===== config.mk =====
export PLATFORM = ihp-sg13g2
export DESIGN_NAME = lvds_frame_pack_flat
export DESIGN_NICKNAME = d
export VERILOG_FILES = /design/src/rtl/lvds_pkg.sv /design/src/rtl/lvds_frame_pack_if.sv /design/src/rtl/lvds_frame_pack_axis_out_reg.sv /design/src/rtl/lvds_frame_pack.sv /design/src/flat_wrapper.sv
export SDC_FILE = /design/constraint.sdc
export NUM_CORES = 1
export LEC_CHECK = 0
export BUFFER_PORTS_ARGS = -buffer_cell sg13g2_buf_4
export CAP_MARGIN = 20
export CORE_ASPECT_RATIO = 0.7
export CORE_MARGIN = 25
export CORE_UTILIZATION = 45
export DETAILED_ROUTE_END_ITERATION = 10
export HOLD_SLACK_MARGIN = 0.06
export PLACE_DENSITY = 0.72
export SETUP_SLACK_MARGIN = 0.3
export SLEW_MARGIN = 40
export SYNTH_ARGS = -nofsm -noshare
export SYNTH_HDL_FRONTEND = slang
export SYNTH_SLANG_ARGS = --single-unit

===== constraint.sdc =====
create_clock -name clk -period 1.2 [get_ports clk]
set_clock_uncertainty 0.1 [all_clocks]
set_input_delay 0.06 -clock clk [delete_from_list [all_inputs] [get_ports clk]]
set_output_delay 0.06 -clock clk [all_outputs]
set_load 0.01 [all_outputs]

===== src/rtl/lvds_pkg.sv =====
// Shared types and defaults for the LVDS frame packer: FSM states, header
// field widths and the saturating beat-counter helper.
package lvds_pkg;

    localparam int          FRAME_NUM_DEFAULT = 1024;
    localparam logic [31:0] SYNC_WORD_DEFAULT = 32'hA5A5_5AA5;

    localparam int HDR_SEQ_W  = 16;
    localparam int HDR_LEN_W  = 16;
    localparam int SAMPLE_W   = 16;
    localparam int BEAT_CNT_W = 16;

    typedef enum logic [2:0] {
        IDLE,
        HDR0,
        HDR1,
        PAYLOAD,
        FLUSH
    } state_e;

    // Beat counter sticks at all-ones so an overlong frame never aliases to a valid length.
    function automatic logic [BEAT_CNT_W-1:0] sat_inc(input logic [BEAT_CNT_W-1:0] value);
        return (value == '1) ? value : value + 1'b1;
    endfunction

endpackage


===== src/rtl/lvds_frame_pack_if.sv =====
// AXI4-Stream style bundle used for both the sample input and the packed output.
interface axis_if #(
    parameter int W = 32
);
    logic           TVALID;
    logic           TREADY;
    logic [W-1:0]   TDATA;
    logic           TLAST;
    logic [W/8-1:0] TSTRB;

    modport master (
        output TVALID,
        output TDATA,
        output TLAST,
        output TSTRB,
        input  TREADY
    );

    modport slave (
        input  TVALID,
        input  TDATA,
        input  TLAST,
        input  TSTRB,
        output TREADY
    );
endinterface


===== src/rtl/lvds_frame_pack_axis_out_reg.sv =====
// One-entry registered output stage: breaks the TREADY->TVALID path while
// still accepting a new word every cycle when the sink keeps TREADY high.
module axis_out_reg #(
    parameter int W = 32
) (
    input  logic         clk,
    input  logic         rst_n,
    input  logic         in_valid,
    output logic         in_ready,
    input  logic [W-1:0] in_data,
    input  logic         in_last,
    axis_if.master       m
);

    logic         valid_q;
    logic [W-1:0] data_q;
    logic         last_q;

    assign in_ready = !valid_q || m.TREADY;

    assign m.TVALID = valid_q;
    assign m.TDATA  = data_q;
    assign m.TLAST  = last_q;
    assign m.TSTRB  = '1;

    // NOTE: sequential state uses non-blocking assignments so every register
    // samples pre-edge values regardless of process evaluation order.
    always_ff @(posedge clk or negedge rst_n) begin
        if (!rst_n) begin
            valid_q <= 1'b0;
            // NOTE: data and last are reset as well so the bus reads all-zero
            // while rst_n is low, not just invalid.
            data_q  <= '0;
            last_q  <= 1'b0;
        end else if (in_valid && in_ready) begin
            valid_q <= 1'b1;
            data_q  <= in_data;
            last_q  <= in_last;
        end else if (m.TREADY) begin
            valid_q <= 1'b0;
        end
    end

endmodule


===== src/rtl/lvds_frame_pack.sv =====
// Packs pairs of 16-bit LVDS samples into 32-bit words, framing each packet
// with a sync word and a {sequence, length} header.
module lvds_frame_pack
    import lvds_pkg::*;
#(
    parameter int          FRAME_NUM          = FRAME_NUM_DEFAULT,
    parameter int          M_AXIS_TDATA_WIDTH = 32,
    parameter logic [31:0] SYNC_WORD          = SYNC_WORD_DEFAULT
) (
    input  logic                  clk,
    input  logic                  rst_n,
    axis_if.slave                 S_AXIS,
    axis_if.master                M_AXIS,
    output logic [HDR_SEQ_W-1:0]  frame_cnt,
    output logic                  len_err,
    output logic                  busy
);

    if (M_AXIS_TDATA_WIDTH != 32 || FRAME_NUM < 2 || (FRAME_NUM % 2) != 0) begin : g_param_check
        $error("lvds_frame_pack: TDATA width must be 32 and FRAME_NUM even and >= 2");
    end

    localparam logic [HDR_LEN_W-1:0]  HDR_LEN   = HDR_LEN_W'(FRAME_NUM / 2);
    localparam logic [BEAT_CNT_W-1:0] FRAME_LEN = BEAT_CNT_W'(FRAME_NUM);

    state_e                  state_q;
    logic                    phase_q;
    logic                    flush_pend_q;
    logic                    len_err_q;
    logic [SAMPLE_W-1:0]     low_q;
    logic [BEAT_CNT_W-1:0]   beat_cnt_q;
    logic [BEAT_CNT_W-1:0]   beat_cnt_next;
    logic [HDR_SEQ_W-1:0]    seq_q;

    logic                    push;
    logic                    push_last;
    logic [31:0]             push_data;
    logic                    out_ready;
    logic                    s_ready;
    logic                    s_hs;
    logic                    m_hs;
    logic [SAMPLE_W-1:0]     sample;
    logic                    unused_tdata_hi;

    assign sample          = S_AXIS.TDATA[SAMPLE_W-1:0];
    assign unused_tdata_hi = ^{S_AXIS.TDATA[M_AXIS_TDATA_WIDTH-1:SAMPLE_W], S_AXIS.TSTRB};

    assign s_ready       = (state_q == PAYLOAD) && out_ready;
    assign S_AXIS.TREADY = s_ready;
    assign s_hs          = S_AXIS.TVALID && s_ready;
    assign m_hs          = M_AXIS.TVALID && M_AXIS.TREADY;
    assign beat_cnt_next = sat_inc(beat_cnt_q);

    assign frame_cnt = seq_q;
    assign len_err   = len_err_q;
    assign busy      = (state_q != IDLE);

    // Each header word is loaded only once the previous one has left the
    // output register, so HDR0/HDR1 track exactly which word is on the bus.
    always_comb begin
        // NOTE: every output of this block gets a default first; a path that
        // leaves one unassigned would infer a latch.
        push      = 1'b0;
        push_last = 1'b0;
        push_data = '0;
        unique case (state_q)
            IDLE: begin
                push      = S_AXIS.TVALID;
                push_data = SYNC_WORD;
            end
            HDR0: begin
                push      = m_hs;
                push_data = {seq_q, HDR_LEN};
            end
            PAYLOAD: begin
                push      = s_hs && phase_q;
                push_last = S_AXIS.TLAST;
                push_data = {sample, low_q};
            end
            FLUSH: begin
                push      = flush_pend_q;
                push_last = 1'b1;
                push_data = {16'h0000, low_q};
            end
            default: ;
        endcase
    end

    always_ff @(posedge clk or negedge rst_n) begin
        if (!rst_n) begin
            state_q      <= IDLE;
            phase_q      <= 1'b0;
            flush_pend_q <= 1'b0;
            len_err_q    <= 1'b0;
            low_q        <= '0;
            beat_cnt_q   <= '0;
            seq_q        <= '0;
        end else begin
            len_err_q <= 1'b0;
            if (m_hs && M_AXIS.TLAST) begin
                seq_q <= seq_q + 1'b1;
            end

            unique case (state_q)
                IDLE: begin
                    beat_cnt_q <= '0;
                    phase_q    <= 1'b0;
                    if (S_AXIS.TVALID && out_ready) begin
                        state_q <= HDR0;
                    end
                end
                HDR0: if (m_hs) state_q <= HDR1;
                HDR1: if (m_hs) state_q <= PAYLOAD;
                PAYLOAD: begin
                    if (s_hs) begin
                        phase_q    <= !phase_q;
                        beat_cnt_q <= S_AXIS.TLAST ? '0 : beat_cnt_next;
                        if (!phase_q) begin
                            low_q <= sample;
                        end
                        // The odd-beat TLAST word is already queued; an even
                        // TLAST still owes a zero-padded closing word.
                        if (S_AXIS.TLAST) begin
                            len_err_q    <= (beat_cnt_next != FRAME_LEN);
                            flush_pend_q <= !phase_q;
                            state_q      <= FLUSH;
                        end
                    end
                end
                FLUSH: begin
                    if (flush_pend_q && out_ready) begin
                        flush_pend_q <= 1'b0;
                    end
                    if (m_hs && M_AXIS.TLAST) begin
                        state_q <= IDLE;
                    end
                end
                default: state_q <= IDLE;
            endcase
        end
    end

    axis_out_reg #(
        .W (M_AXIS_TDATA_WIDTH)
    ) u_out_reg (
        .clk      (clk),
        .rst_n    (rst_n),
        .in_valid (push),
        .in_ready (out_ready),
        .in_data  (push_data),
        .in_last  (push_last),
        .m        (M_AXIS)
    );

endmodule


===== src/flat_wrapper.sv =====
// flat-port wrapper written by rule: the top's interface ports become plain ports
module lvds_frame_pack_flat import lvds_pkg::*;
#(
    parameter int          FRAME_NUM          = FRAME_NUM_DEFAULT,
    parameter int          M_AXIS_TDATA_WIDTH = 32,
    parameter logic [31:0] SYNC_WORD          = SYNC_WORD_DEFAULT
)
  (clk, rst_n, frame_cnt, len_err, busy, S_AXIS_TVALID, S_AXIS_TDATA, S_AXIS_TLAST, S_AXIS_TSTRB, S_AXIS_TREADY, M_AXIS_TVALID, M_AXIS_TDATA, M_AXIS_TLAST, M_AXIS_TSTRB, M_AXIS_TREADY);
  axis_if #(.W(32)) S_AXIS_i ();
  axis_if #(.W(32)) M_AXIS_i ();
  input  logic clk;
  input  logic rst_n;
  output logic [HDR_SEQ_W-1:0] frame_cnt;
  output logic len_err;
  output logic busy;
  input wire logic [$bits(S_AXIS_i.TVALID)-1:0] S_AXIS_TVALID;
  input wire logic [$bits(S_AXIS_i.TDATA)-1:0] S_AXIS_TDATA;
  input wire logic [$bits(S_AXIS_i.TLAST)-1:0] S_AXIS_TLAST;
  input wire logic [$bits(S_AXIS_i.TSTRB)-1:0] S_AXIS_TSTRB;
  output wire logic [$bits(S_AXIS_i.TREADY)-1:0] S_AXIS_TREADY;
  output wire logic [$bits(M_AXIS_i.TVALID)-1:0] M_AXIS_TVALID;
  output wire logic [$bits(M_AXIS_i.TDATA)-1:0] M_AXIS_TDATA;
  output wire logic [$bits(M_AXIS_i.TLAST)-1:0] M_AXIS_TLAST;
  output wire logic [$bits(M_AXIS_i.TSTRB)-1:0] M_AXIS_TSTRB;
  input wire logic [$bits(M_AXIS_i.TREADY)-1:0] M_AXIS_TREADY;
  assign S_AXIS_i.TVALID = S_AXIS_TVALID;
  assign S_AXIS_i.TDATA = S_AXIS_TDATA;
  assign S_AXIS_i.TLAST = S_AXIS_TLAST;
  assign S_AXIS_i.TSTRB = S_AXIS_TSTRB;
  assign S_AXIS_TREADY = S_AXIS_i.TREADY;
  assign M_AXIS_TVALID = M_AXIS_i.TVALID;
  assign M_AXIS_TDATA = M_AXIS_i.TDATA;
  assign M_AXIS_TLAST = M_AXIS_i.TLAST;
  assign M_AXIS_TSTRB = M_AXIS_i.TSTRB;
  assign M_AXIS_i.TREADY = M_AXIS_TREADY;
  lvds_frame_pack #(.FRAME_NUM(FRAME_NUM), .M_AXIS_TDATA_WIDTH(M_AXIS_TDATA_WIDTH), .SYNC_WORD(SYNC_WORD)) u_core (.clk(clk), .rst_n(rst_n), .S_AXIS(S_AXIS_i), .M_AXIS(M_AXIS_i), .frame_cnt(frame_cnt), .len_err(len_err), .busy(busy));
endmodule

===== ihp-sg13g2_excerpts/config.mk =====
# Some lines of ihp-sg13g2/config.mk
# The design's config.mk overrides what is set with ?=.
export DONT_USE_CELLS += \
sg13g2_lgcp_1 \
sg13g2_sighold \
sg13g2_slgcp_1 \
sg13g2_dfrbp_2
export MIN_ROUTING_LAYER    ?= Metal2
export MAX_ROUTING_LAYER    ?= Metal5

===== ihp-sg13g2_excerpts/tech.lef =====
# Some lines of ihp-sg13g2/lef/sg13g2_tech.lef
LAYER Metal2
  TYPE ROUTING ;
  DIRECTION VERTICAL ;
  PITCH 0.48 ;
  WIDTH 0.20 ;
END Metal2
LAYER Metal3
  TYPE ROUTING ;
  DIRECTION HORIZONTAL ;
  PITCH 0.42 ;
  WIDTH 0.20 ;
END Metal3
LAYER Metal4
  TYPE ROUTING ;
  DIRECTION VERTICAL ;
  PITCH 0.48 ;
  WIDTH 0.20 ;
END Metal4
LAYER Metal5
  TYPE ROUTING ;
  DIRECTION HORIZONTAL ;
  PITCH 0.42 ;
  WIDTH 0.20 ;
END Metal5
# Some lines of ihp-sg13g2/lef/sg13g2_stdcell.lef
SITE CoreSite
  CLASS CORE ;
  SIZE 0.48 BY 3.78 ;
END CoreSite

===== ihp-sg13g2_excerpts/setRC.tcl =====
# Some lines of ihp-sg13g2/setRC.tcl
# kohm/um and pF/um, for estimates until the routed wires are extracted.
set_layer_rc -layer Metal2 -resistance 2.53519E-03 -capacitance 1.69121E-04
set_layer_rc -layer Metal3 -resistance 1.54329E-03 -capacitance 1.82832E-04
set_layer_rc -layer Metal4 -resistance 6.31424E-04 -capacitance 1.66454E-04
set_layer_rc -layer Metal5 -resistance 6.84051E-04 -capacitance 8.57431E-05
set_wire_rc -signal -resistance 2.07259E-03 -capacitance 1.73072E-04
set_wire_rc -clock -resistance 2.48603E-03 -capacitance 1.44812E-04

===== ihp-sg13g2_excerpts/cells.lib =====
/* An excerpt, not the whole library; the values are those that the flow read. It holds, for a
   selection of cell families, the type with the most instances after synthesis of the first run. It
   also covers part of the worst setup path after synthesis of the first run. Some of that path's
   arcs have their delay table, with only the index points near the path's slews and loads. Of an
   arc's conditions, only those that set its delay on the path are kept. Other cells, attributes and
   tables are omitted. */
/* ihp-sg13g2/lib/sg13g2_stdcell_typ_1p20V_25C.lib */
library (sg13g2_stdcell_typ_1p20V_25C) {
  delay_model : table_lookup;
  capacitive_load_unit (1,pf);
  leakage_power_unit : "1pW";
  time_unit : "1ns";
  voltage_unit : "1V";
  input_threshold_pct_fall : 50;
  input_threshold_pct_rise : 50;
  nom_temperature : 25;
  nom_voltage : 1.2;
  output_threshold_pct_fall : 50;
  output_threshold_pct_rise : 50;
  slew_lower_threshold_pct_fall : 20;
  slew_lower_threshold_pct_rise : 20;
  slew_upper_threshold_pct_fall : 80;
  slew_upper_threshold_pct_rise : 80;
  operating_conditions (sg13g2_stdcell_typ_1p20V_25C) {
    process : 1;
    temperature : 25;
    voltage : 1.2;
  }
  lu_table_template (TIMING_DELAY_7x7ds1) {
    variable_1 : input_net_transition;
    variable_2 : total_output_net_capacitance;
  }
  cell (sg13g2_a21oi_1) {
    area : 9.072;
    cell_leakage_power : 114.477;
    pin (Y) {
      direction : "output";
      function : "!((A1*A2)+B1)";
    }
    pin (A1) {
      direction : "input";
      capacitance : 0.00301392;
    }
    pin (A2) {
      direction : "input";
      capacitance : 0.00304949;
    }
    pin (B1) {
      direction : "input";
      capacitance : 0.00287829;
    }
  }
  cell (sg13g2_and2_2) {
    area : 10.8864;
    pin (X) {
      direction : "output";
      function : "(A*B)";
      timing () {
        related_pin : "B";
        timing_sense : positive_unate;
        timing_type : combinational;
        cell_rise (TIMING_DELAY_7x7ds1) {
          index_1 ("0.0966, 0.174");
          index_2 ("0.001, 0.0468, 0.078");
          values ( \
            "0.119986, 0.198528, 0.24261", \
            "0.144608, 0.224905, 0.269037" \
          );
        }
      }
    }
    pin (A) {
      direction : "input";
      capacitance : 0.00253864;
    }
    pin (B) {
      direction : "input";
      capacitance : 0.00255322;
    }
  }
  cell (sg13g2_dfrbpq_1) {
    area : 48.9888;
    cell_leakage_power : 510.516;
    pin (Q) {
      direction : "output";
      function : "IQ";
      timing () {
        related_pin : "CLK";
        timing_sense : non_unate;
        timing_type : rising_edge;
        cell_rise (TIMING_DELAY_7x7ds1) {
          index_1 ("0.0186, 0.0966, 0.174");
          index_2 ("0.0234, 0.039");
          values ( \
            "0.221556, 0.264872", \
            "0.259702, 0.303134", \
            "0.28525, 0.328671" \
          );
        }
      }
    }
    pin (CLK) {
      direction : "input";
      capacitance : 0.00276968;
    }
    pin (D) {
      direction : "input";
      capacitance : 0.00141962;
    }
    pin (RESET_B) {
      direction : "input";
      capacitance : 0.00508666;
    }
    ff (IQ,IQN) {
      clear : "RESET_B'";
      clocked_on : "CLK";
      next_state : "D";
    }
  }
  cell (sg13g2_inv_1) {
    area : 5.4432;
    cell_leakage_power : 63.0032;
    pin (Y) {
      direction : "output";
      function : "!(A)";
    }
    pin (A) {
      direction : "input";
      capacitance : 0.00286745;
    }
  }
  cell (sg13g2_nand2_1) {
    area : 7.2576;
    cell_leakage_power : 81.2456;
    pin (Y) {
      direction : "output";
      function : "!(A*B)";
    }
    pin (A) {
      direction : "input";
      capacitance : 0.00288593;
    }
    pin (B) {
      direction : "input";
      capacitance : 0.00297812;
    }
  }
  cell (sg13g2_nand3_1) {
    area : 9.072;
    pin (Y) {
      direction : "output";
      function : "!(A*B*C)";
      timing () {
        related_pin : "C";
        timing_sense : negative_unate;
        timing_type : combinational;
        cell_fall (TIMING_DELAY_7x7ds1) {
          index_1 ("0.0966, 0.174, 0.3294");
          index_2 ("0.001, 0.0234");
          values ( \
            "0.0828929, 0.223763", \
            "0.099889, 0.250183", \
            "0.123249, 0.295429" \
          );
        }
      }
    }
    pin (A) {
      direction : "input";
      capacitance : 0.00287977;
    }
    pin (B) {
      direction : "input";
      capacitance : 0.00300949;
    }
    pin (C) {
      direction : "input";
      capacitance : 0.00297917;
    }
  }
  cell (sg13g2_nand4_1) {
    area : 10.8864;
    pin (Y) {
      direction : "output";
      function : "!(A*B*C*D)";
      timing () {
        related_pin : "D";
        timing_sense : negative_unate;
        timing_type : combinational;
        cell_fall (TIMING_DELAY_7x7ds1) {
          index_1 ("0.0186, 0.0966");
          index_2 ("0.001, 0.0234, 0.039");
          values ( \
            "0.0829563, 0.26089, 0.383439", \
            "0.108794, 0.289985, 0.412895" \
          );
        }
      }
    }
    pin (A) {
      direction : "input";
      capacitance : 0.00287103;
    }
    pin (B) {
      direction : "input";
      capacitance : 0.00301034;
    }
    pin (C) {
      direction : "input";
      capacitance : 0.00302907;
    }
    pin (D) {
      direction : "input";
      capacitance : 0.00299934;
    }
  }
  cell (sg13g2_nor4_1) {
    area : 10.8864;
    pin (Y) {
      direction : "output";
      function : "!(A+B+C+D)";
      timing () {
        related_pin : "A";
        timing_sense : negative_unate;
        timing_type : combinational;
        cell_rise (TIMING_DELAY_7x7ds1) {
          index_1 ("0.174, 0.3294");
          index_2 ("0.001, 0.0234");
          values ( \
            "0.158012, 0.427982", \
            "0.18102, 0.462158" \
          );
        }
      }
    }
    pin (A) {
      direction : "input";
      capacitance : 0.00298675;
    }
    pin (B) {
      direction : "input";
      capacitance : 0.003003;
    }
    pin (C) {
      direction : "input";
      capacitance : 0.00297233;
    }
    pin (D) {
      direction : "input";
      capacitance : 0.00283259;
    }
  }
  cell (sg13g2_o21ai_1) {
    area : 9.072;
    cell_leakage_power : 126.64;
    pin (Y) {
      direction : "output";
      function : "!((A1+A2)*B1)";
    }
    pin (A1) {
      direction : "input";
      capacitance : 0.00337155;
    }
    pin (A2) {
      direction : "input";
      capacitance : 0.0033406;
    }
    pin (B1) {
      direction : "input";
      capacitance : 0.00320963;
    }
  }
  cell (sg13g2_xnor2_1) {
    area : 14.5152;
    pin (Y) {
      direction : "output";
      function : "!(A^B)";
      timing () {
        related_pin : "B";
        timing_sense : positive_unate;
        timing_type : combinational;
        when : "A";
        cell_fall (TIMING_DELAY_7x7ds1) {
          index_1 ("0.0186, 0.0966");
          index_2 ("0.001, 0.0234");
          values ( \
            "0.0719399, 0.16319", \
            "0.103958, 0.197621" \
          );
        }
      }
    }
    pin (A) {
      direction : "input";
      capacitance : 0.00562179;
    }
    pin (B) {
      direction : "input";
      capacitance : 0.00508831;
    }
  }
}

Yosys cells after proc, flatten, opt, wreduce, memory -nomap -nowiden:

Cells that the tools add are included.

* register bits: 88
* input bits: 41
* logic and storage cells: 71

* bitwise gates (word level): 1
* reduce and logical (&&, ||, !) cells: 20
* add/subtract/negate cells: 2
* mux-type cells: 25
* equality and inequality tests: 13

Operators by type and width (count)
* case mux 32 bit (4 select lines): 1
* 2-to-1 mux 16 bit: 3
* adder 16 x 1 -> 16 bit, second input constant: 2
* case mux 16 bit (2 select lines): 1
* 2-to-1 mux 3 bit: 6
* == test 16 bit, second input constant: 1
* != test 16 x 11 -> 1 bit, second input constant: 1
* case mux 3 bit (5 select lines): 1
* != test 2 x 1 -> 1 bit, second input constant: 6
* 2-to-1 mux 1 bit: 9
* logical AND 1 bit: 8
* == test 3 x 2 -> 1 bit, second input constant: 2
* case mux 1 bit (2 select lines): 3
* AND reduction 6 bit: 1
* nonzero test 2 bit: 3
* case mux 1 bit (4 select lines): 1
* AND reduction 4 bit: 1
* == test 3 x 1 -> 1 bit, second input constant: 1
* == test 3 bit, second input constant: 1
* logical NOT 3 bit: 1
* AND reduction 3 bit: 1
* nonzero test 3 bit: 1
* logical NOT 1 bit: 2
* != test 2 bit, second input constant: 1
* other kinds (3): 3

Longest topological paths before layout:

Gate-level depths: netlist of the first run.

* depth in word-level cells: 8
* gate-level depth with buffers: 8
* gate-level depth less buffers: 5

Cells and area by module:

Synthesis of the first run repeated with hierarchy kept, for this count alone.

* cell total of the unflattened synthesis: 409
* area, all modules: 7805.3 um^2

By module, submodules not included
* lvds_frame_pack: seq. area each 2645.4 um^2, area an instance 5393.9 um^2, instances 1, cells an instance 331
* axis_out_reg: seq. area each 1665.6 um^2, area an instance 2411.3 um^2, instances 1, cells an instance 78

Worst setup path after synthesis of the first run:

No wires, ideal clock.

* kind: register to register
* start: register u_core.u_out_reg.valid_q (netlist: u_core.u_out_reg.m.TVALID)
* end: register u_core.seq_q[11] (netlist: u_core.frame_cnt[11])
* clock period less this slack: 1368 ps
* stages on the path, launching flop included: 6
* required time: 976 ps
* path slack: -168 ps
* arrival time: 1145 ps
* buffers on the path: 0
* cells stage by stage: dfrbpq_1 > and2_2 > nand4_1 > nor4_1 > nand3_1 > xnor2_1

* cells in the longest elaborated chain, start to end: 2

RTL lines
* start, declared: RTL line lvds_frame_pack_axis_out_reg.sv:15 `logic valid_q;`
* start signal, assigned: RTL line lvds_frame_pack_axis_out_reg.sv:30 `valid_q <= 1'b0;`
* start signal, assigned: RTL line lvds_frame_pack_axis_out_reg.sv:36 `valid_q <= 1'b1;`
* start signal, assigned: RTL line lvds_frame_pack_axis_out_reg.sv:40 `valid_q <= 1'b0;`
* logical AND 1 bit: RTL line lvds_frame_pack.sv:51 `assign m_hs = M_AXIS.TVALID && M_AXIS.TREADY;`
* logical AND 1 bit: RTL line lvds_frame_pack.sv:100 `if (m_hs && M_AXIS.TLAST) begin`
* end signal, assigned: RTL line lvds_frame_pack.sv:101 `seq_q <= seq_q + 1'b1;`
* end, declared: RTL line lvds_frame_pack.sv:33 `logic [HDR_SEQ_W-1:0] seq_q;`

No other way between the ends.
A chain may end at the register's enable or synchronous reset.

Worst setup path after layout of the first run:

* start: register u_core.state_q[0]
* end: register u_core.beat_cnt_q[13]

* cells in the longest elaborated chain, start to end: 5
* elaborated cells on any way between the ends: 8

RTL lines
* start, declared: RTL line lvds_frame_pack.sv:26 `state_e state_q;`
* start signal, assigned: RTL line lvds_frame_pack.sv:91 `state_q <= IDLE;`
* start signal, assigned: RTL line lvds_frame_pack.sv:109 `state_q <= HDR0;`
* start signal, assigned: RTL line lvds_frame_pack.sv:112 `HDR0: if (m_hs) state_q <= HDR1;`
* == test 3 x 2 -> 1 bit: RTL line lvds_frame_pack.sv:48, lvds_frame_pack.sv:104
* logical AND 1 bit: RTL line lvds_frame_pack.sv:48 `assign s_ready = (state_q == PAYLOAD) && out_ready;`
* logical AND 1 bit: RTL line lvds_frame_pack.sv:50 `assign s_hs = S_AXIS.TVALID && s_ready;`
* != test 2 x 1 -> 1 bit (no source line)
* AND reduction 2 bit (no source line)
* end signal, assigned: RTL line lvds_frame_pack.sv:117 `beat_cnt_q <= S_AXIS.TLAST ? '0 : beat_cnt_next;`
* end, declared: RTL line lvds_frame_pack.sv:31 `logic [BEAT_CNT_W-1:0] beat_cnt_q;`

Parallel ways exist; a longest one is shown, timed or not.

Use of the excerpt's cells after synthesis of the first run:

Cells by type
* dfrbpq_1: count 88, area of all instances 4311.0 um^2
* nand2_1: count 63, area of all instances 457.2 um^2
* o21ai_1: count 54, area of all instances 489.9 um^2
* inv_1: count 24, area of all instances 130.6 um^2
* a21oi_1: count 21, area of all instances 190.5 um^2
* nand3_1: count 16, area of all instances 145.2 um^2
* nand4_1: count 14, area of all instances 152.4 um^2
* xnor2_1: count 12, area of all instances 174.2 um^2
* nor4_1: count 2, area of all instances 21.8 um^2
* and2_2: count 1, area of all instances 10.9 um^2
* other types (25): count 134, area of all instances 1467.4 um^2
* all cells: count 429, area of all instances 7551.1 um^2

Worst setup path after synthesis of the first run, arc by arc:

No wires, ideal clock.

* kind: register to register
* clock arrival at the launching flip-flop: 0.0000 ns

Arc by arc
* dfrbpq_1: pins CLK -> Q, edge in and out rise -> rise, input transition 0.0000 ns, fanout 7, output load 0.0270 pF, cell delay 0.2224 ns
* and2_2: pins B -> X, edge in and out rise -> rise, input transition 0.1175 ns, fanout 3, output load 0.0088 pF, cell delay 0.1401 ns
* nand4_1: pins D -> Y, edge in and out rise -> fall, input transition 0.0389 ns, fanout 5, output load 0.0199 pF, cell delay 0.2409 ns
* nor4_1: pins A -> Y, edge in and out fall -> rise, input transition 0.2518 ns, fanout 3, output load 0.0114 pF, cell delay 0.2976 ns
* nand3_1: pins C -> Y, edge in and out rise -> fall, input transition 0.2573 ns, fanout 1, output load 0.0051 pF, cell delay 0.1418 ns
* xnor2_1: pins B -> Y, edge in and out fall -> fall, input transition 0.0868 ns, fanout 1, output load 0.0014 pF, cell delay 0.1017 ns

* arrival time: 1.1446 ns
* required time: 0.9764 ns
* path slack: -0.1682 ns

==> out/results.tsv, run 1 <==
stage	metric	value	unit
critical_path	CP Capture Type	flop	
global_routing	largest net degree at the start of global routing	17	
synthesis	mapped cell area	7550	um2
synthesis	Mapped Cells	429	
die	initial core utilization	46.3	%
placement	IO Port Bufs	73	
clocking	Skew-Pair Late Insertion Delay	0.29	ns
clocking	depth of the CTS H-tree	4	
cells_and_area	Syn-to-layout area delta	50.1	%
die	tap cells	0	
cells_and_area	fillcell total	681	
clocking	Clock Tree Buf Depth	2	
route	wl on Metal2	9.91	mm
power_and_ir_drop	power per cell area	1130	nW/um2
die	Die Ht	158	um
timing	normalized max-slew margin	90.1	%
global_routing	first-pass GRT wire length	27.5	mm
clocking	cts-stage hold buffer count	19	
timing	final period utilization	109	%
timing	RSZ-0062 raised after global routing	yes	
route	first-pass detailed-route iteration total	4	
route	initial drt markers	267	
cells_and_area	Final Util	69.5	%
global_routing	vias in the first global route	4026	
timing	actual slew at the worst max-slew pin	0.248	ns
die	core region area	16300	um2
global_routing	GRT Total Usage	7.49	%
synthesis	sequential share of the synthesized area	57.1	%
synthesis	syn_area_per_cell	17.6	um2
timing	max-fanout violation count	1	
synthesis	Seq cells post-synth	88	
route	Metal4 routed wirelength	526	um
placement	GPL Wtd Cong	0.499	
die	Die W	205	um
route	antenna viol nets, final	0	
run_status	outcome	finished with violations	
placement	Post-DP HPWL	13.2	mm
critical_path	element type at the critical path start	flop	
run_status	failing checks	max-fanout violations, negative setup slack	
timing	hold slack	0.0745	ns
timing	Setup violations, final	75	
timing	Final Hold Fails	0	
power_and_ir_drop	Pleak	431	nW
timing	max-slew violations	0	
route	routed vias/inst	5.94	
synthesis	ys flop type	dfrbpq_1	
timing	final worst slack	-0.106	ns
power_and_ir_drop	total power	12.8	mW
global_routing	initial antenna violation count	0	
clocking	Clock Pin Slew Worst Setup and Hold Paths	0.03	ns
timing	final worst path period need	1.31	ns
route	Routed wire per std cell	28.1	um
clocking	CTS buffer count	17	
cells_and_area	post-route cell area	11300	um2
cells_and_area	share of layout cells above drive strength 1	32.5	%
critical_path	data arrival time of the critical path	1.39	ns
global_routing	final global-route overflow total	0	
critical_path	worst-path fanout max	4	
die	FP Rows	28	
cells_and_area	diodes inserted	0	
route	routed wl Metal3	8.29	mm
clocking	CTS tree	done	
clocking	Clock Tree Root	buf_8	
synthesis	biggest area consumer among synthesized cells	dfrbpq_1	
run	Max-Cap Viols	0	
synthesis	library cells used by synthesis	35	
clocking	clk sinks	88	
die	IO Pins	98	
timing	Setup TNS Final	-3.71	ns
route	# DRC	0	
route	Post-Route WL	18.7	mm
critical_path	Crit Path Category	reg -> reg	
placement	Placed Area	9370	um2
route	vias	3959	
timing	maximum clock rate	765	MHz
synthesis	Synth warnings	1	
cells_and_area	nets	695	
hold_path	hold crit path type	in -> reg	
power_and_ir_drop	maximum VDD drop	0.0168	V
die	die area	32400	um2
critical_path	WP data required	1.28	ns
synthesis	synth top area cells	dfrbpq_1, o21ai_1, nand2_1	
synthesis	share of the synthesized area in the top cell type	57.1	%
## layout make-up
cell class              instances  area, um2  share of cell area (%)
multi-input cells             292       3060                    27.0
clock inverters                 8       43.5                   0.384
inverters                      24        132                    1.17
tie cells                       4       29.0                   0.256
flip-flops and latches         88       4330                    38.2
repair buffers                227       2930                    25.9
clock buffers                  24        800                    7.06
## registers in the layout, indices dropped and copies added, names as in the netlist
signal and count:
u_core.phase_q 1, u_core.u_out_reg.m.TLAST 1, u_core.beat_cnt_q 16, u_core.state_q 3, u_core.u_out_reg.m.TDATA 32, u_core.flush_pend_q 1
u_core.len_err 1, u_core.u_out_reg.m.TVALID 1, u_core.low_q 16, u_core.frame_cnt 16
## placed cells by master, fill, tap and decap left out, types with 6 or more instances in the layout
cell type	synthesis	layout
dfrbpq_1	88	76
and2_1	16	12
a22oi_1	11	11
xnor2_1	12	12
buf_16	0	18
buf_4	2	77
nand2_2	0	25
nand3b_1	6	6
o21ai_1	54	54
a21oi_1	21	17
buf_1	12	82
nand2_1	63	38
buf_8	1	27
mux2_1	10	10
nand4_1	14	14
nor2_1	19	13
nor2_2	1	7
dlygate4sd3_1	0	19
a21o_1	13	12
buf_2	9	28
inv_1	24	31
dfrbpq_2	0	12
nand3_1	16	16
## per-layer routing
metal / track usage, % / vias to the layer above / part of all wire [%]
Metal1: - / 2021 / -
Metal4: 0.240 / 2 / 2.8
Metal2: 18.2 / 1839 / 53
Metal5: 0 / - / 0.021
Metal3: 12.3 / 97 / 44
## stage by stage
stage	cells	setup WS, ns
floorplan	432	-0.128
global placement	578	-0.0647
detailed placement	578	-0.116
CTS	653	-0.0788
global route	667	-0.166
finish	667	-0.106
## what timing repair did
action	CTS	global route
endpoints found under the setup margin	93	98
endpoints found under the hold margin	42	1
setup buffers	24	14
pin swaps	33	20
cloned	0	0
resized for setup	64	35
## where the power goes
group / internal (mW) / switching, mW
clock network: 2.08 / 0.950
registers: 5.32 / 0.363
logic: 2.19 / 1.93
## Yosys cell counts (all sizes together), types with 5 or more instances
master,instances
a21o,13
nand2,63
buf,24
inv,24
xnor2,12
a22oi,11
nor2,20
and2,17
nand3b,6
nand3,16
nand2b,5
dfrbpq,88
o21ai,54
a21oi,21
nor2b,7
nand4,14
mux2,10
## critical path, stage by stage, from the launching register on
cell and delay [ns]:
dfrbpq_2 0.21, and2_2 0.13, buf_1 0.07, nand3_1 0.15
and2_2 0.17, buf_1 0.08, or3_1 0.17, a21o_1 0.12
## kinds of logic (layout without fill, tap and decap cells)
logic type	Yosys count	after routing	synth area share, %
xor+xnor	16	16	3.08
simple gates	166	166	19.7
mux	10	10	2.40
other cells	1	4	0.0961
buf+inv	48	283	4.66
compound gates	100	100	13.0
flops	88	88	57.1
## worst paths after layout
path	start	slack, ns	cells past startpoint	endpoint
setup / recovery	u_core.state_q[0]	-0.11	7	u_core.beat_cnt_q[13]
hold / removal	M_AXIS_TREADY	0.07	4	u_core.u_out_reg.m.TVALID
setup reg to reg	u_core.state_q[0]	-0.11	7	u_core.beat_cnt_q[13]
hold reg to reg	u_core.u_out_reg.m.TDATA[13]	0.18	2	u_core.u_out_reg.m.TDATA[13]
max in group asynchronous	rst_n	0.34	4	u_core.frame_cnt[11]
min in group asynchronous	rst_n	0.27	2	u_core.low_q[4]
Note: power is estimated with default switching activity, not from simulation.
==> run 2, diff against run 1 <==
--- a/config.mk
+++ b/config.mk
@@ -7,7 +7,7 @@
 export LEC_CHECK = 0
 export BUFFER_PORTS_ARGS = -buffer_cell sg13g2_buf_4
 export CAP_MARGIN = 20
-export CORE_ASPECT_RATIO = 0.7
+export CORE_ASPECT_RATIO = 0.8
 export CORE_MARGIN = 25
 export CORE_UTILIZATION = 45
 export DETAILED_ROUTE_END_ITERATION = 10
==> run 2 against run 1 <==
Compared with the run above:
- the flow still finishes with violations (max-fanout violations, negative setup slack)
- non-clock buffer count rose by 30
- worst hold slack got worse by 0.022 ns
- utilization up 1.8 points
- register-to-register slack lost 0.03 ns
- sequential share of layout area decreased by 1.0 points
- clock-buffer cell count stayed put
- sequential cell count unchanged
- first-iteration DRC count increased by 33%
- wire length is 5.4% higher
- die area fell by 0.39%
- cell area rose by 2.7%
- setup slack got worse by 0.032 ns
- critical path type unchanged
- highest routed layer unchanged
==> out/results.tsv, run 2 (synthesized netlist as in run 1, its figures left out) <==
stage	metric	value	unit	change
die	core region area	16300	um2	about the same
run_status	outcome	finished with violations		unchanged
global_routing	first-pass GRT wire length	29.5	mm	was 27.5 mm
placement	IO Port Bufs	73		unchanged
clocking	Clock Pin Slew Worst Setup and Hold Paths	0.03	ns	about the same
power_and_ir_drop	total power	13.2	mW	was 12.8 mW
critical_path	Worst path max stage delay	0.21	ns	about the same
clocking	Clock Tree Root	buf_8		unchanged
timing	RSZ-0062 raised after global routing	yes		unchanged
clocking	clk sinks	88		unchanged
power_and_ir_drop	sw frac	25.7	%	was 25.3%
power_and_ir_drop	Comb power frac	33.5	%	was 32.1%
route	first-pass detailed-route iteration total	4		unchanged
timing	final worst slack	-0.139	ns	was -0.106 ns
power_and_ir_drop	internal power	9.78	mW	was 9.59 mW
timing	normalized max-slew margin	88.5	%	was 90.1%
die	tap cells	0		unchanged
clocking	CTS buffer count	17		unchanged
die	FP Rows	30		was 28
power_and_ir_drop	clock share of power	23.2	%	was 23.6%
run	Max-Cap Viols	0		unchanged
run_status	failing checks	max-fanout violations, negative setup slack		unchanged
global_routing	final global-route overflow total	0		unchanged
cells_and_area	most frequent cells in the layout	buf_1, buf_4, dfrbpq_1		unchanged
critical_path	WP data required	1.26	ns	was 1.28 ns
die	initial core utilization	46.2	%	was 46.3%
clocking	Skew-Pair Late Insertion Delay	0.30	ns	was 0.29 ns
power_and_ir_drop	Flop pwr share	43.3	%	was 44.3%
clocking	cts-stage hold buffer count	19		unchanged
timing	hold slack	0.0527	ns	was 0.0745 ns
power_and_ir_drop	power per cell area	1130	nW/um2	about the same
route	routed vias/inst	5.97		was 5.94
cells_and_area	post-route cell area	11600	um2	was 11,300 um2
critical_path	element type at the critical path start	flop		unchanged
placement	Placed Area	9430	um2	was 9370 um2
cells_and_area	diodes inserted	0		unchanged
cells_and_area	most common cell after layout, fill and taps aside	buf_1		unchanged
critical_path	Crit Path Category	reg -> reg		unchanged
global_routing	initial antenna violation count	0		unchanged
power_and_ir_drop	maximum VDD drop	0.0128	V	was 0.0168 V
timing	Final Hold Fails	0		unchanged
timing	maximum clock rate	747	MHz	was 765 MHz
timing	max-slew violations	0		unchanged
timing	final period utilization	112	%	was 109%
hold_path	hold crit path type	in -> reg		unchanged
route	Routed wire per std cell	28.3	um	was 28.1 um
critical_path	worst-path fanout max	8		was 4
critical_path	reg2reg path depth	8		was 7
route	# DRC	0		unchanged
timing	max-fanout violation count	1		unchanged
route	routed wl Metal3	8.22	mm	was 8.29 mm
cells_and_area	Syn-to-layout area delta	54.2	%	was 50.1%
placement	Post-DP HPWL	13.3	mm	was 13.2 mm
timing	final worst path period need	1.34	ns	was 1.31 ns
critical_path	CP cell instances	and2_2 -> nand4_1 -> a21o_1 -> buf_8 -> buf_2 -> buf_8 -> buf_16 -> a22oi_1		was and2_2 -> buf_1 -> nand3_1 -> and2_2 -> buf_1 -> or3_1 -> a21o_1
die	die area	32300	um2	was 32,400 um2
route	antenna viol nets, final	0		unchanged
clocking	CTS tree	done		unchanged
placement	GPL Wtd Cong	0.493		was 0.499
global_routing	vias in the first global route	4152		was 4,026
cells_and_area	max FFs per register	32		unchanged
cells_and_area	share of layout cells above drive strength 1	33.9	%	was 32.5%
die	IO Pins	98		unchanged
route	wl on Metal2	10.6	mm	was 9.91 mm
hold_path	hold path cells	5		was 4
timing	Setup violations, final	82		was 75
global_routing	largest net degree at the start of global routing	17		unchanged
global_routing	GRT Total Usage	7.82	%	was 7.49%
power_and_ir_drop	Pleak	413	nW	was 431 nW
route	Metal4 routed wirelength	892	um	was 526 um
route	vias	4161		was 3,959
route	Post-Route WL	19.7	mm	was 18.7 mm
critical_path	CP Capture Type	flop		unchanged
clocking	depth of the CTS H-tree	4		unchanged
clocking	Clock Tree Buf Depth	2		unchanged
cells_and_area	nets	725		was 695
route	initial drt markers	356		was 267
die	Die Ht	166	um	was 158 um
critical_path	Worst path most repeated cell	buf_8		
critical_path	Critical-path top delay cell	dfrbpq_2		unchanged
timing	actual slew at the worst max-slew pin	0.289	ns	was 0.248 ns
power_and_ir_drop	switching component of the power	3.38	mW	was 3.25 mW
route	DR top layer	Metal5		unchanged
die	Die W	195	um	was 205 um
critical_path	data arrival time of the critical path	1.40	ns	was 1.39 ns
[run 2: cell count changes in the layout (fill, tap and decap cells not counted), moves of 2 or more]
cell and delta:
nand2_1 -4, buf_1 +16, nor2_1 -2, buf_2 +11, buf_8 +2, nor2_2 +2
nand2_2 +4
[run 2: what timing repair did]
action | in CTS | in global routing
gates cloned | 0 | 0
endpoints found under the hold margin | 47 | 1
pin swaps | 41 | 35
setup buffers | 41 | 20
setup endpoints to repair | 94 | 98
gates resized for setup | 70 | 46
[run 2: power groups by stage]
stage,Combinational (mW),Clock (mW),Sequential [mW]
after floorplan,1.95,0,5.74
after global placement,3.28,0,5.66
after detailed placement,3.37,0,5.69
after CTS,4.07,3.07,5.68
final,4.40,3.06,5.70
after global routing,4.76,3.20,5.78
[run 2: path summary, 6_finish.rpt]
kind / startpoint / end / slack (ns)
worst max-delay path: u_core.state_q[0] / u_core.u_out_reg.m.TDATA[11] / -0.14
worst min-delay path: M_AXIS_TREADY / u_core.flush_pend_q / 0.05
worst max register to register: u_core.state_q[0] / u_core.u_out_reg.m.TDATA[11] / -0.14
worst min register to register: u_core.u_out_reg.m.TDATA[17] / u_core.u_out_reg.m.TDATA[17] / 0.19
max in group asynchronous: rst_n / u_core.frame_cnt[14] / 0.35
min in group asynchronous: rst_n / u_core.u_out_reg.m.TDATA[1] / 0.26
[run 2: through the flow]
stage | worst slack, ns | util (%) | TNS [ns] | cells
floorplan | -0.128 | - | -1.36 | 432
global placement | -0.0147 | 57.7 | -0.151 | 585
detailed placement | -0.0944 | 57.7 | -1.34 | 585
CTS | -0.0766 | 69.1 | -1.78 | 677
global route | -0.209 | 71.3 | -10.65 | 697
finish | -0.139 | 71.3 | -6.23 | 697
[run 2: cell type report]
type                       instances  area, um2
clock buffer                      24        800
clock inverter                     8       43.5
sequential                        88       4330
tie                                4       29.0
fill                             688       4690
multi-input combinational        292       3100
timing repair buffer             257       3210
inverter                          24        132
[run 2: layer usage]
| layer | vias to the layer above | global-route usage (%) |
|---|---|---|
| Metal3 | 158 | 11.9 |
| Metal1 | 2062 | - |
| Metal5 | - | 0 |
| Metal4 | 2 | 0.188 |
| Metal2 | 1939 | 20.1 |
[run 2: worst max-delay path, delay by kind of cell, from the launching register on]
family	cells	cell delay (ns)
buf+inv	4	0.33
simple gates	2	0.28
compound gates	2	0.27
flops	1	0.21
